**src/rtl/fifo_crypt_pkg.sv**
```systemverilog
// Shared definitions for the encrypted-FIFO writer and reader: word width, reader FSM
// states and the XOR cipher used on both sides.
package fifo_crypt_pkg;
  localparam int DATA_W = 128;

  typedef enum logic [1:0] {ST_IDLE, ST_RUN, ST_DRAIN, ST_DONE} state_e;

  function automatic logic [DATA_W-1:0] xor_crypt(input logic [DATA_W-1:0] data,
                                                  input logic [DATA_W-1:0] key);
    return data ^ key;
  endfunction
endpackage

```
**src/rtl/reader_out_buf.sv**
```systemverilog
// Small in-order output buffer holding {last, data}; push and pop may coincide at any occupancy.
// Head is available the cycle after the push; overflow is prevented by the producer.
module reader_out_buf #(
  parameter int W     = 129,
  parameter int DEPTH = 2,
  parameter int OW    = $clog2(DEPTH + 1)
) (
  input  logic          clk,
  input  logic          rst,
  input  logic          push_i,
  input  logic [W-1:0]  push_dat_i,
  input  logic          pop_i,
  output logic [W-1:0]  head_dat_o,
  output logic [OW-1:0] occ_o
);
  localparam int PW = (DEPTH > 1) ? $clog2(DEPTH) : 1;

  logic [W-1:0]  mem_q [DEPTH];
  logic [PW-1:0] rd_ptr_q, wr_ptr_q;
  logic [OW-1:0] occ_q;
  logic          do_pop;

  function automatic logic [PW-1:0] ptr_inc(input logic [PW-1:0] p);
    return (p == PW'(DEPTH - 1)) ? '0 : p + PW'(1);
  endfunction

  assign do_pop     = pop_i & (occ_q != '0);
  assign head_dat_o = mem_q[rd_ptr_q];
  assign occ_o      = occ_q;

  always_ff @(posedge clk) begin
    if (push_i) mem_q[wr_ptr_q] <= push_dat_i;
  end

  always_ff @(posedge clk) begin
    if (rst) begin
      rd_ptr_q <= '0;
      wr_ptr_q <= '0;
      occ_q    <= '0;
    end else begin
      if (push_i) wr_ptr_q <= ptr_inc(wr_ptr_q);
      if (do_pop) rd_ptr_q <= ptr_inc(rd_ptr_q);
      occ_q <= occ_q + OW'(push_i) - OW'(do_pop);
    end
  end
endmodule

```
**src/rtl/fifo_decrypt_reader.sv**
```systemverilog
// Burst reader for the encrypted FIFO: pops ciphertext, XORs with the burst key, streams plaintext.
// First word valid 3 cycles after start; issue throttles on buffer space and FIFO empty.
module fifo_decrypt_reader #(
  parameter int DATA_W    = fifo_crypt_pkg::DATA_W,
  parameter int BUF_DEPTH = 2,
  parameter int LEN_W     = 8,
  parameter int CNT_W     = 16
) (
  input  logic              clk,
  input  logic              rst,
  input  logic [DATA_W-1:0] secret_key,
  input  logic              start_i,
  input  logic [LEN_W-1:0]  burst_len_i,
  output logic              busy_o,
  output logic              done_o,
  input  logic              fifo_empty_i,
  output logic              fifo_rd_en_o,
  input  logic [DATA_W-1:0] fifo_data_i,
  output logic              m_valid_o,
  input  logic              m_ready_i,
  output logic [DATA_W-1:0] m_data_o,
  output logic              m_last_o,
  output logic [CNT_W-1:0]  words_out_o
);
  import fifo_crypt_pkg::*;

  localparam int OW = $clog2(BUF_DEPTH + 1);

  state_e            state_q;
  logic [DATA_W-1:0] key_q;
  logic [LEN_W-1:0]  issue_cnt_q, deliver_cnt_q;
  logic              inflight_q, inflight_last_q;
  logic [CNT_W-1:0]  words_q;

  logic [OW-1:0]     occ;
  logic [OW:0]       pend;
  logic [DATA_W:0]   head;
  logic              pop;

  // Words already committed to the buffer: stored plus the one arriving from the FIFO.
  assign pend = {1'b0, occ} + {{OW{1'b0}}, inflight_q};
  assign pop  = m_valid_o & m_ready_i;

  assign fifo_rd_en_o = (state_q == ST_RUN) & ~fifo_empty_i & (issue_cnt_q != '0) &
                        ((pend < (OW+1)'(BUF_DEPTH)) | (pop & (pend == (OW+1)'(BUF_DEPTH))));

  assign busy_o      = (state_q != ST_IDLE);
  assign done_o      = (state_q == ST_DONE);
  assign words_out_o = words_q;
  assign m_valid_o   = (occ != '0);
  assign m_last_o    = m_valid_o & head[DATA_W];
  assign m_data_o    = m_valid_o ? head[DATA_W-1:0] : '0;

  reader_out_buf #(
    .W     (DATA_W + 1),
    .DEPTH (BUF_DEPTH),
    .OW    (OW)
  ) u_out_buf (
    .clk        (clk),
    .rst        (rst),
    .push_i     (inflight_q),
    .push_dat_i ({inflight_last_q, xor_crypt(fifo_data_i, key_q)}),
    .pop_i      (pop),
    .head_dat_o (head),
    .occ_o      (occ)
  );

  always_ff @(posedge clk) begin
    if (rst) begin
      state_q         <= ST_IDLE;
      key_q           <= '0;
      issue_cnt_q     <= '0;
      deliver_cnt_q   <= '0;
      inflight_q      <= 1'b0;
      inflight_last_q <= 1'b0;
      words_q         <= '0;
    end else begin
      inflight_q      <= fifo_rd_en_o;
      inflight_last_q <= fifo_rd_en_o & (issue_cnt_q == LEN_W'(1));
      if (fifo_rd_en_o) issue_cnt_q <= issue_cnt_q - LEN_W'(1);
      if (pop) begin
        deliver_cnt_q <= deliver_cnt_q - LEN_W'(1);
        words_q       <= words_q + CNT_W'(1);
      end
      case (state_q)
        ST_IDLE: begin
          if (start_i && burst_len_i != '0) begin
            key_q         <= secret_key;
            issue_cnt_q   <= burst_len_i;
            deliver_cnt_q <= burst_len_i;
            state_q       <= ST_RUN;
          end
        end
        ST_RUN: begin
          if (fifo_rd_en_o && issue_cnt_q == LEN_W'(1))
            state_q <= (pop && deliver_cnt_q == LEN_W'(1)) ? ST_DONE : ST_DRAIN;
        end
        ST_DRAIN: begin
          if (pop && deliver_cnt_q == LEN_W'(1)) state_q <= ST_DONE;
        end
        ST_DONE:  state_q <= ST_IDLE;
        default:  state_q <= ST_IDLE;
      endcase
    end
  end
endmodule

```
**config.mk**
```make
export PLATFORM = ihp-sg13g2
export DESIGN_NAME = fifo_decrypt_reader
export DESIGN_NICKNAME = d
export VERILOG_FILES = /design/src/rtl/fifo_crypt_pkg.sv /design/src/rtl/reader_out_buf.sv /design/src/rtl/fifo_decrypt_reader.sv
export SDC_FILE = /design/constraint.sdc
export NUM_CORES = 1
export LEC_CHECK = 0
export BUFFER_PORTS_ARGS = -buffer_cell sg13g2_buf_4
export CAP_MARGIN = 0
export CORE_AREA = 18 18 485 302
export DETAILED_ROUTE_END_ITERATION = 10
export DIE_AREA = 0 0 503 320
export GPL_ROUTABILITY_DRIVEN = 0
export PLACE_DENSITY = 0.47
export SYNTH_ARGS = -nofsm -noshare
export SYNTH_HDL_FRONTEND = slang
export SYNTH_HIERARCHICAL = 1
export SYNTH_SLANG_ARGS = --single-unit
```
**constraint.sdc**
```tcl
create_clock -name clk -period 2.1 [get_ports clk]
set_input_delay 0.525 -clock clk [delete_from_list [all_inputs] [get_ports clk]]
set_output_delay 0.525 -clock clk [all_outputs]
set_load 0.005 [all_outputs]
```
==> run summary, run 1 <==
Min-Delay Path Depth: 2
Worst Tran Pin Value: 322 ps
CP endpoint kind: output port
Fin nets: 3004
Syn avg cell area: 22.3 sq um
Synth cell count leaders: 427 x dfrbpq_1, 388 x mux2_1, 164 x nand2_1
Rel. slew slack: 87.2%
All-Layer GR Usage: 6.99%
Unrepaired setup endpoints after global routing: false
P&R area growth vs syn: 30.3%
HPWL after DPL: 71.6 mm
Logic pwr share: 12.3%
Fillers: 8006
DR vias: 13900
Drt pass-1 iters: 4
CP Data Required Time: 1570 ps
Row Count: 74
Endpoints failing setup: 0
GR Overflow Total: 0
Die ar.: 0.161 sq mm
CP max FO: 7
Post-synthesis cell area: 0.0390 sq mm
CTS root buffer: buf_16
FF-to-FF Start: u_out_buf/occ_o[1]$_SDFF_PP0_
Area share of the largest cell type after synthesis: 53.7%
Cells after Synth: 1750
Initial antenna violation count: 1
CTS H-tree lvls: 3
Clock sinks: 427
Clock tree buffer depth: 3
Die Wd: 503 microns
Minimum clock period: 1900 ps
PwrDens: 466 mW/mm^2
Slew Viols, Final: 0
Failing checks: max-fanout violations
Global-route wire length before repair: 128 mm
Final-report hold violation count: 0
Fraction of layout cells with a size suffix above 1: 27.9%
Worst-Skew Late Latency: 300 ps
Switching pwr: 4.14 mW
Sw Share: 17.5%
RR Endpoint: u_out_buf/occ_o[0]$_SDFF_PP0_
Clock share of power: 29.8%
Drc violations: 0
Final clock skew: 4.91 ps
Initial Utilization: 29.9%
Clk pin slew, worst setup/hold paths: 30 ps
Ys flop type: dfrbpq_1
Largest net degree at the start of global routing: 9
Max-Cap Viols: 0
DRT Wirelength: 87.8 mm
Setup_tns: 0 ps
Vias in the first global route: 16500
Crit path arrival time: 1380 ps
Status: complete, but fails checks
R2R cell count: 8
Max VDD drop: 8280 uV
Leak Pwr: 5350 nW
Register area share after synthesis: 53.7%
Core area: 0.131 sq mm
Antenna violation net count after detailed routing: 0
Min-Delay Endpoint: key_q[33]$_SDFFE_PP0P_
CTS Buf Count: 63
Setup Crit Path Kind: register to output port
R2R Setup Slk: 590 ps
Top Ports: 418
Tcrit/Tclk final: 90.6%
Hold Path Class: register to register
Number of DRC markers in iteration 0: 374
Well Taps: 0
FMAX: 0.526 GHz
DR WL/cell: 32.1 microns
CTS tree: built
Max-fanout violation count: 1
Synth top area cells: dfrbpq_1 54%, mux2_1 18%, xor2_1 5.5%, a21oi_2 3.7%, and2_1 3.1%
Port bufs: 417
Sequential power share: 57.9%
Cell Area, Placed: 0.0477 sq mm
Die Y: 320 microns
HP Start: key_q[33]$_SDFFE_PP0P_
Yosys warning count: 4
Critical Path Start Type: register
Vias/cell: 5.09
Fin area: 0.0508 sq mm
Pint: 19.5 mW
Library cells used by synthesis: 33
Most numerous cell in the Yosys netlist: dfrbpq_1
#FFs+latches synth: 427
Leading area contributor after synthesis: dfrbpq_1
-- critical path: stages (launching register included) --
cell and delay [ps]:
dfrbpq_2 260, buf_1 190, buf_1 230, mux2_1 210, and2_1 100, buf_4 90
-- routing by layer --
metal,wire [microns],vias to the layer above,track usage (%)
Metal1,-,7766,-
Metal2,46500,6145,15.9
Metal3,41200,22,12.3
Metal4,66,0,0
Metal5,0,-,0
-- stage by stage --
stage	worst slack [ps]	std cells	utilization [%]	hold WS [ps]	power, mW
floorplan	548	2175	-	285	15.7
global placement	242	2669	36.6	295	16.7
detailed placement	209	2669	36.6	299	16.8
CTS	32.2	2735	38.9	306	23.9
global route	0.151	2736	38.9	313	24.6
finish	197	2737	38.9	301	23.7
-- power by group through the flow --
stage / registers, mW / logic (mW) / clock network, mW
4_1_cts: 13.7 / 2.98 / 7.22
3_3_place_gp: 13.8 / 2.93 / 0
2_1_floorplan: 13.6 / 2.09 / 0
3_5_place_dp: 13.8 / 2.95 / 0
5_1_grt: 13.9 / 3.25 / 7.53
6_report: 13.7 / 2.91 / 7.06
-- flip-flops by register name, summed over array words and instances (netlist names), 2 cells and up, named ones only --
signal           cells
issue_cnt_q          8
u_out_buf/mem_q    258
key_q              128
deliver_cnt_q        8
state_q              2
u_out_buf/occ_o      2
words_out_o         16
-- worst max-delay path by stage --
stage               slack [ps]                     endpoint                           from  cells past startpoint
finish                     200                 m_data_o[43]                       register                      5
global route               0.2                 m_data_o[43]                       register                      5
CTS                         30                  m_data_o[3]  u_out_buf/occ_o[0]$_SDFF_PP0_                      5
detailed placement         210  deliver_cnt_q[6]$_SDFF_PP0_                 burst_len_i[4]                      9
global placement           240  deliver_cnt_q[6]$_SDFF_PP0_                 burst_len_i[2]                      9
floorplan                  550                 fifo_rd_en_o                      m_ready_i                      5
-- placed cells by master (no fill, tap or decap), types with 4 or more instances in the layout --
cell and count:
tiehi 427, nor2_1 30, nor4_1 5, nand3_1 10
buf_16 66, buf_4 425, xor2_1 147, xnor2_1 8
nor3_1 5, or2_1 4, and2_1 132, mux2_1 388
a21oi_1 52, nand2_2 101, o21ai_1 19, nand2_1 164
buf_8 25, dfrbpq_1 426, a21oi_2 100, buf_2 37
inv_1 5, nor2b_1 8, buf_1 126, nand4_1 5
-- timing repair --
action	4_1_cts	5_1_grt
endpoints found under the setup margin	24	16
hold buffers	0	0
setup buffers	0	1
gates resized for setup	2	1
pin swaps	0	1
-- layout make-up --
type,instances,area [sq um],area share [%]
sequential,427,20900,41.2
multi-input combinational,1197,15700,30.9
timing repair buffer,613,8010,15.8
tie,427,3100,6.10
clock buffer,66,2990,5.90
inverter,6,34.5,0.0679
antenna,1,5.44,0.0107
-- kinds of logic after synthesis --
family,count (synthesis),synth area share [%]
muxes,388,18.1
and+or+nand+nor,483,11.1
buffers and inverters,124,6.00
AOI/OAI and AO/OA,171,5.38
DFF,427,53.7
xor gates and xnor gates,155,5.77
other,2,0.0372
Power figures use the tool's default switching activity.
==> inputs of run 2 (changes only) <==
- CORE_AREA: 18 18 485 302 -> 18 18 423 264
- DIE_AREA: 0 0 503 320 -> 0 0 441 282
- PLACE_DENSITY: 0.47 -> 0.6
==> run summary, run 2 (synthesis gave the netlist of run 1 again) <==
Status: finished, final reports clean
Worst setup path endpoint: m_data_o[37]
R2R Setup Slk: 640 ps (+50 ps)
CP Data Required Time: 1570 ps (about the same)
CP max FO: 8 (+1)
Worst-Skew Late Latency: 280 ps (-20 ps)
Hold Path Class: register to register
FF-to-FF Start: inflight_q$_SDFF_PP0_
RR Endpoint: u_out_buf/mem_q[0][35]$_DFFE_PP_
Leak Pwr: 3360 nW (-37%)
Unrepaired setup endpoints after global routing: false
Final clock skew: 5.85 ps (+0.937 ps)
Well Taps: 0 (unchanged)
Drt pass-1 iters: 4 (unchanged)
All-Layer GR Usage: 8.39% (+1.4 points)
DP Worst Slack: 161 ps (-48.5 ps)
Max-Cap Viols: 0 (unchanged)
Setup bufs post-CTS: 0 (unchanged)
CP max-delay cell: dfrbpq_1
Core area: 0.0979 sq mm (-25%)
Clock share of power: 29.6% (-0.2 points)
Buf/Inv on CP: 4 (+1)
CP endpoint kind: output port
Logic pwr share: 12.3% (about the same)
Largest net degree at the start of global routing: 9 (unchanged)
Tcrit/Tclk final: 90.8% (+0.16 points)
Cell Area, Placed: 0.0475 sq mm (-0.46%)
Top reg by flops: u_out_buf/mem_q
Worst Tran Pin Value: 346 ps (+23.7 ps)
Endpoints failing setup: 0 (unchanged)
Sequential power share: 58.2% (+0.3 points)
Setup Crit Path Kind: register to output port
Fin area: 0.0505 sq mm (-0.48%)
Rel. slew slack: 86.2% (-0.95 points)
Final hold slack: 303 ps (+2.38 ps)
CTS H-tree lvls: 3 (unchanged)
Cell mode on critical path: buf_4
Levels on crit path: 6 (+1)
Antenna cells: 0 (-1)
Initial antenna violation count: 0 (-1)
Commonest non-fill, non-tap cell in the layout: buf_4
Max VDD drop: 12500 uV (+51%)
GR Overflow Total: 0 (unchanged)
Clock tree buffer depth: 3 (unchanged)
Number of DRC markers in iteration 0: 429 (+15%)
Sw Share: 17.3% (-0.18 points)
Crit path setup slack, layout: 194 ps (-3.38 ps)
Max-fanout violation count: 0 (-1)
Die Wd: 441 microns (-12%)
Top Ports: 418 (unchanged)
CTS root buffer: buf_16
CTS Buf Count: 63 (unchanged)
Crit-path cells: or2_1 -> buf_4 -> buf_4 -> buf_1 -> and2_1 -> buf_4
Die Y: 282 microns (-12%)
FMAX: 0.525 GHz (-0.18%)
Pint: 19.5 mW (about the same)
R2R cell count: 4 (-4)
Antenna violation net count after detailed routing: 0 (unchanged)
Placed cells: 2667 (-0.075%)
DR vias: 14100 (+1.2%)
Vias in the first global route: 16200 (-2.1%)
CTS tree: built
Setup_tns: 0 ps (unchanged)
Crit path arrival time: 1380 ps (about the same)
Initial Utilization: 39.8% (+10 points)
Vias/cell: 5.16 (+1.4%)
Critical Path Start Type: register
Global-route wire length before repair: 122 mm (-5.1%)
DRT Wirelength: 81.4 mm (-7.3%)
Row Count: 64 (-14%)
Max reg flops: 258 (unchanged)
Final-report hold violation count: 0 (unchanged)
HPWL after DPL: 66.9 mm (-6.6%)
Drc violations: 0 (unchanged)
DR WL/cell: 29.8 microns (-7.2%)
Max stage delay on crit path: 240 ps (-20 ps)
Minimum clock period: 1910 ps (+3.38 ps)
Fraction of layout cells with a size suffix above 1: 27.3% (-0.59 points)
Clock sinks: 427 (unchanged)
Hold buffers post-CTS: 0 (unchanged)
Port bufs: 417 (unchanged)
Fin nets: 3001 (-0.10%)
Switching pwr: 4.09 mW (-1.4%)
Fin cells: 2733 (-0.15%)
Most frequent cells in the layout: 428 x buf_4, 427 x tiehi, 426 x dfrbpq_1
Die ar.: 0.124 sq mm (-23%)
Clk pin slew, worst setup/hold paths: 20 ps (about the same)
P&R area growth vs syn: 29.6%
Slew Viols, Final: 0 (unchanged)
CP Launch Point: u_out_buf/occ_o[0]$_SDFF_PP0_
Largest delay contributor family on the critical path: buffers and inverters
PwrDens: 467 mW/mm^2 (+0.15%)
Resize count post-CTS: 2 (unchanged)
run 2: cell count changes in the layout (fill, tap and decap cells not counted):
cell,before,now
buf_2,37,32
or2_2,1,0
buf_8,25,11
buf_1,126,139
antennanp,1,0
or2_1,4,5
buf_4,425,428
run 2: worst min-delay path by stage:
stage | start | to | slack, ps | depth (start not counted)
3_3_place_gp | key_q[4]$_SDFFE_PP0P_ | key_q[4]$_SDFFE_PP0P_ | 300 | 2
4_1_cts | key_q[60]$_SDFFE_PP0P_ | key_q[60]$_SDFFE_PP0P_ | 300 | 2
3_5_place_dp | key_q[60]$_SDFFE_PP0P_ | key_q[60]$_SDFFE_PP0P_ | 300 | 2
2_1_floorplan | issue_cnt_q[7]$_SDFF_PP0_ | issue_cnt_q[7]$_SDFF_PP0_ | 290 | 2
5_1_grt | key_q[26]$_SDFFE_PP0P_ | key_q[26]$_SDFFE_PP0P_ | 310 | 2
6_report | key_q[84]$_SDFFE_PP0P_ | key_q[84]$_SDFFE_PP0P_ | 300 | 2
run 2: power groups by stage:
stage	clock [mW]	sequential, mW	combinational, mW
floorplan	0	13.6	2.09
global placement	0	13.8	2.88
detailed placement	0	13.8	2.91
CTS	7.10	13.7	2.94
global route	7.41	13.9	3.20
finish	6.98	13.7	2.89
run 2: area by class of cell:
type | instances | area, sq um
fillers | 5274 | 47400
flip-flops and latches | 427 | 20900
multi-input cells | 1197 | 15700
repair buffers | 610 | 7770
tie cells | 427 | 3100
clock buffers | 66 | 2990
inverters | 6 | 34.5
run 2: routing by layer:
metal | vias to the layer above | GRT usage, % | wire length, microns
Metal3 | 66 | 13.9 | 36300
Metal1 | 7768 | - | -
Metal4 | 4 | 0 | 402
Metal5 | - | 0 | 9
Metal2 | 6263 | 20.3 | 44600
run 2: worst min-delay path, stage by stage, from the launching register on:
cell	delay, ps
dfrbpq_1	180
nand2_2	40
a21oi_2	50
run 2: per-stage QoR:
step           util (%)  power (mW)
2_1_floorplan         -        15.7
3_3_place_gp       48.5        16.6
3_5_place_dp       48.5        16.7
4_1_cts            51.6        23.8
5_1_grt            51.6        24.5
6_report           51.6        23.6
==> inputs of run 3 (changes only) <==
- CORE_AREA: 18 18 423 264 -> 18 18 412 258
- DIE_AREA: 0 0 441 282 -> 0 0 430 276
- PLACE_DENSITY: 0.6 -> 0.7
- SYNTH_HIERARCHICAL: 1 -> default
==> run summary, run 3 <==
Minimum clock period: 1940 ps (+30.7 ps)
Fin area: 0.0494 sq mm (-2.1%)
Setup Crit Path Kind: register to output port
Leading area contributor after synthesis: dfrbpq_1
Syn avg cell area: 16.8 sq um (-24%)
Register area share after synthesis: 56.5% (+2.8 points)
Crit path arrival time: 1410 ps (+30 ps)
Max-Cap Viols: 0 (unchanged)
Final-report hold violation count: 0 (unchanged)
Vias/cell: 5.42 (+5.1%)
Die ar.: 0.119 sq mm (-4.6%)
Clk pin slew, worst setup/hold paths: 30 ps (about the same)
Cells after Synth: 2201 (+26%)
CP Data Required Time: 1570 ps (about the same)
GR Overflow Total: 0 (unchanged)
Buf/Inv on CP: 5 (+1)
Cell Area, Placed: 0.0464 sq mm (-2.3%)
CTS tree: built
Well Taps: 0 (unchanged)
Largest net degree at the start of global routing: 9 (unchanged)
Post-synthesis cell area: 0.0370 sq mm (-5.0%)
All-Layer GR Usage: 9.44% (+1.0 points)
Fin nets: 3464 (+15%)
Yosys warning count: 1 (-3)
Die Y: 276 microns (-2.1%)
Final clock skew: 10.1 ps (+4.25 ps)
HPWL after DPL: 73.0 mm (+9.1%)
Largest delay contributor family on the critical path: buffers and inverters
Tcrit/Tclk final: 92.2% (+1.5 points)
Number of DRC markers in iteration 0: 858 (+100%)
DR vias: 17300 (+23%)
Max VDD drop: 8790 uV (-30%)
Global-route wire length before repair: 132 mm (+8.0%)
Metal3 WL: 34.7 mm (-4.3%)
CTS root buffer: buf_16
Synth top area cells: dfrbpq_1 56%, nand2_1 13%, a21oi_1 6.9%, o21ai_1 6.7%, xnor2_1 5.4%
Hold buffers post-CTS: 0 (unchanged)
Synth cell count leaders: 652 x nand2_1, 427 x dfrbpq_1, 280 x a21oi_1
Drt pass-1 iters: 4 (unchanged)
Clock sinks: 427 (unchanged)
FF+latch area: 0.0209 sq mm (about the same)
CP max-delay cell: dfrbpq_1
Initial antenna violation count: 0 (unchanged)
#FFs+latches synth: 427 (unchanged)
Row Count: 63 (-1.6%)
DR WL/cell: 27.4 microns (-8.1%)
Endpoints failing setup: 0 (unchanged)
Critical Path Start Type: register
CP max FO: 8 (unchanged)
Slew Viols, Final: 0 (unchanged)
Initial Utilization: 39.5% (-0.30 points)
PwrDens: 458 mW/mm^2 (-2.0%)
DRT Wirelength: 87.5 mm (+7.5%)
Rel. slew slack: 85.9% (-0.28 points)
P&R area growth vs syn: 33.5%
Library cells used by synthesis: 34 (+3.0%)
Status: finished, final reports clean
Top reg by flops: u_out_buf.mem_q
Area share of the largest cell type after synthesis: 56.5% (+2.8 points)
Metal2 WL: 50.2 mm (+12%)
Crit-path cells: nor2_1 -> buf_8 -> buf_1 -> buf_1 -> buf_1 -> a21oi_1 -> buf_4
Most frequent cells in the layout: 652 x nand2_1, 427 x dfrbpq_1, 427 x tiehi
Fillers: 5222 (-0.99%)
Unrepaired setup endpoints after global routing: false
Multi-input logic area: 0.0142 sq mm (-9.9%)
Cell mode on critical path: buf_1
Max stage delay on crit path: 220 ps (-20 ps)
Core area: 0.0937 sq mm (-4.2%)
FMAX: 0.516 GHz (-1.6%)
Worst-Skew Late Latency: 290 ps (about the same)
Top Ports: 418 (unchanged)
Setup_tns: 0 ps (unchanged)
CTS H-tree lvls: 3 (unchanged)
Clock tree buffer depth: 3 (unchanged)
Leak Pwr: 3120 nW (-7.1%)
CP endpoint kind: output port
Metal4 WL: 2.54 mm (+530%)
Antenna cells: 0 (unchanged)
Max reg flops: 258 (unchanged)
Ys flop type: dfrbpq_1
Fraction of layout cells with a size suffix above 1: 16.9% (-10 points)
Max-fanout violation count: 0 (unchanged)
Most numerous cell in the Yosys netlist: nand2_1
Port bufs: 417 (unchanged)
Antenna violation net count after detailed routing: 0 (unchanged)
Worst Tran Pin Value: 353 ps (+7.02 ps)
Commonest non-fill, non-tap cell in the layout: nand2_1
Drc violations: 0 (unchanged)
Vias in the first global route: 18000 (+11%)
CTS Buf Count: 63 (unchanged)
Hold Path Class: register to register
Die Wd: 430 microns (-2.5%)
[run 3: cell types whose count changed after synthesis, moves of 100 or more]
cell / before / now
nand2_2: 101 / 0
and2_1: 132 / 6
xnor2_1: 8 / 137
nand2b_1: 3 / 134
o21ai_1: 19 / 275
a21oi_2: 100 / 0
nand2_1: 164 / 652
mux2_1: 388 / 3
xor2_1: 147 / 15
a21oi_1: 52 / 280
[run 3: stage by stage]
stage | instances | total power [mW] | setup slack [ps] | utilization [%] | hold WS [ps]
after global routing | 3196 | 23.5 | 5.48 | 52.8 | 297
after CTS | 3196 | 22.7 | 38.0 | 52.7 | 283
final | 3196 | 22.6 | 163 | 52.8 | 280
after floorplan | 2627 | 14.8 | 507 | - | 263
after detailed placement | 3130 | 15.7 | 142 | 49.6 | 276
after global placement | 3130 | 15.6 | 194 | 49.6 | 271
[run 3: layout make-up]
cell class	instances	share of cell area, %
Clock buffer	66	6.05
Inverter	10	0.114
Multi-Input combinational cell	1588	28.6
Sequential cell	427	42.3
Tie cell	427	6.27
Timing Repair Buffer	678	16.6
[run 3: tightest hold or removal path: stages, from the launching register on]
cell      delay (ps)
dfrbpq_1         170
nand2_1           30
o21ai_1           40
[run 3: repair_timing]
| item | in CTS | in global routing |
|---|---|---|
| setup buffers | 0 | 0 |
| resized for setup | 0 | 3 |
| hold endpoints to repair | 0 | 0 |
| endpoints found under the setup margin | 0 | 4 |
[run 3: cells by family after synthesis]
| logic type | count (synthesis) | synth area share (%) |
|---|---|---|
| flip-flops | 427 | 56.5 |
| buffers and inverters | 185 | 5.30 |
| AO/OA/AOI/OAI | 556 | 13.6 |
| AND/OR/NAND/NOR | 877 | 18.5 |
| multiplexers | 3 | 0.147 |
| other | 1 | 0.0196 |
| XOR/XNOR | 152 | 5.96 |
[run 3: path summary, 6_finish.rpt]
kind,from,endpoint,slack (ps),depth (start not counted)
worst max-delay path,u_out_buf.occ_o[1]$_SDFF_PP0_,m_data_o[40],160,7
worst min-delay path,u_out_buf.mem_q[0][100]$_DFFE_PP_,u_out_buf.mem_q[0][100]$_DFFE_PP_,280,2
worst max register to register,state_q[1]$_SDFFE_PP0P_,key_q[122]$_SDFFE_PP0P_,560,8
worst min register to register,u_out_buf.mem_q[0][100]$_DFFE_PP_,u_out_buf.mem_q[0][100]$_DFFE_PP_,280,2
[run 3: per-layer routing]
metal	track usage, %	vias up	share of wire [%]
Metal1	-	9084	-
Metal2	24.7	7906	57
Metal3	13.9	338	40
Metal5	0	-	0.0057
Metal4	0.244	2	2.9
[run 3: report_power, final]
group,switching [mW],internal (mW)
clock network,2.42,4.56
logic,1.23,1.02
registers,0.542,12.9
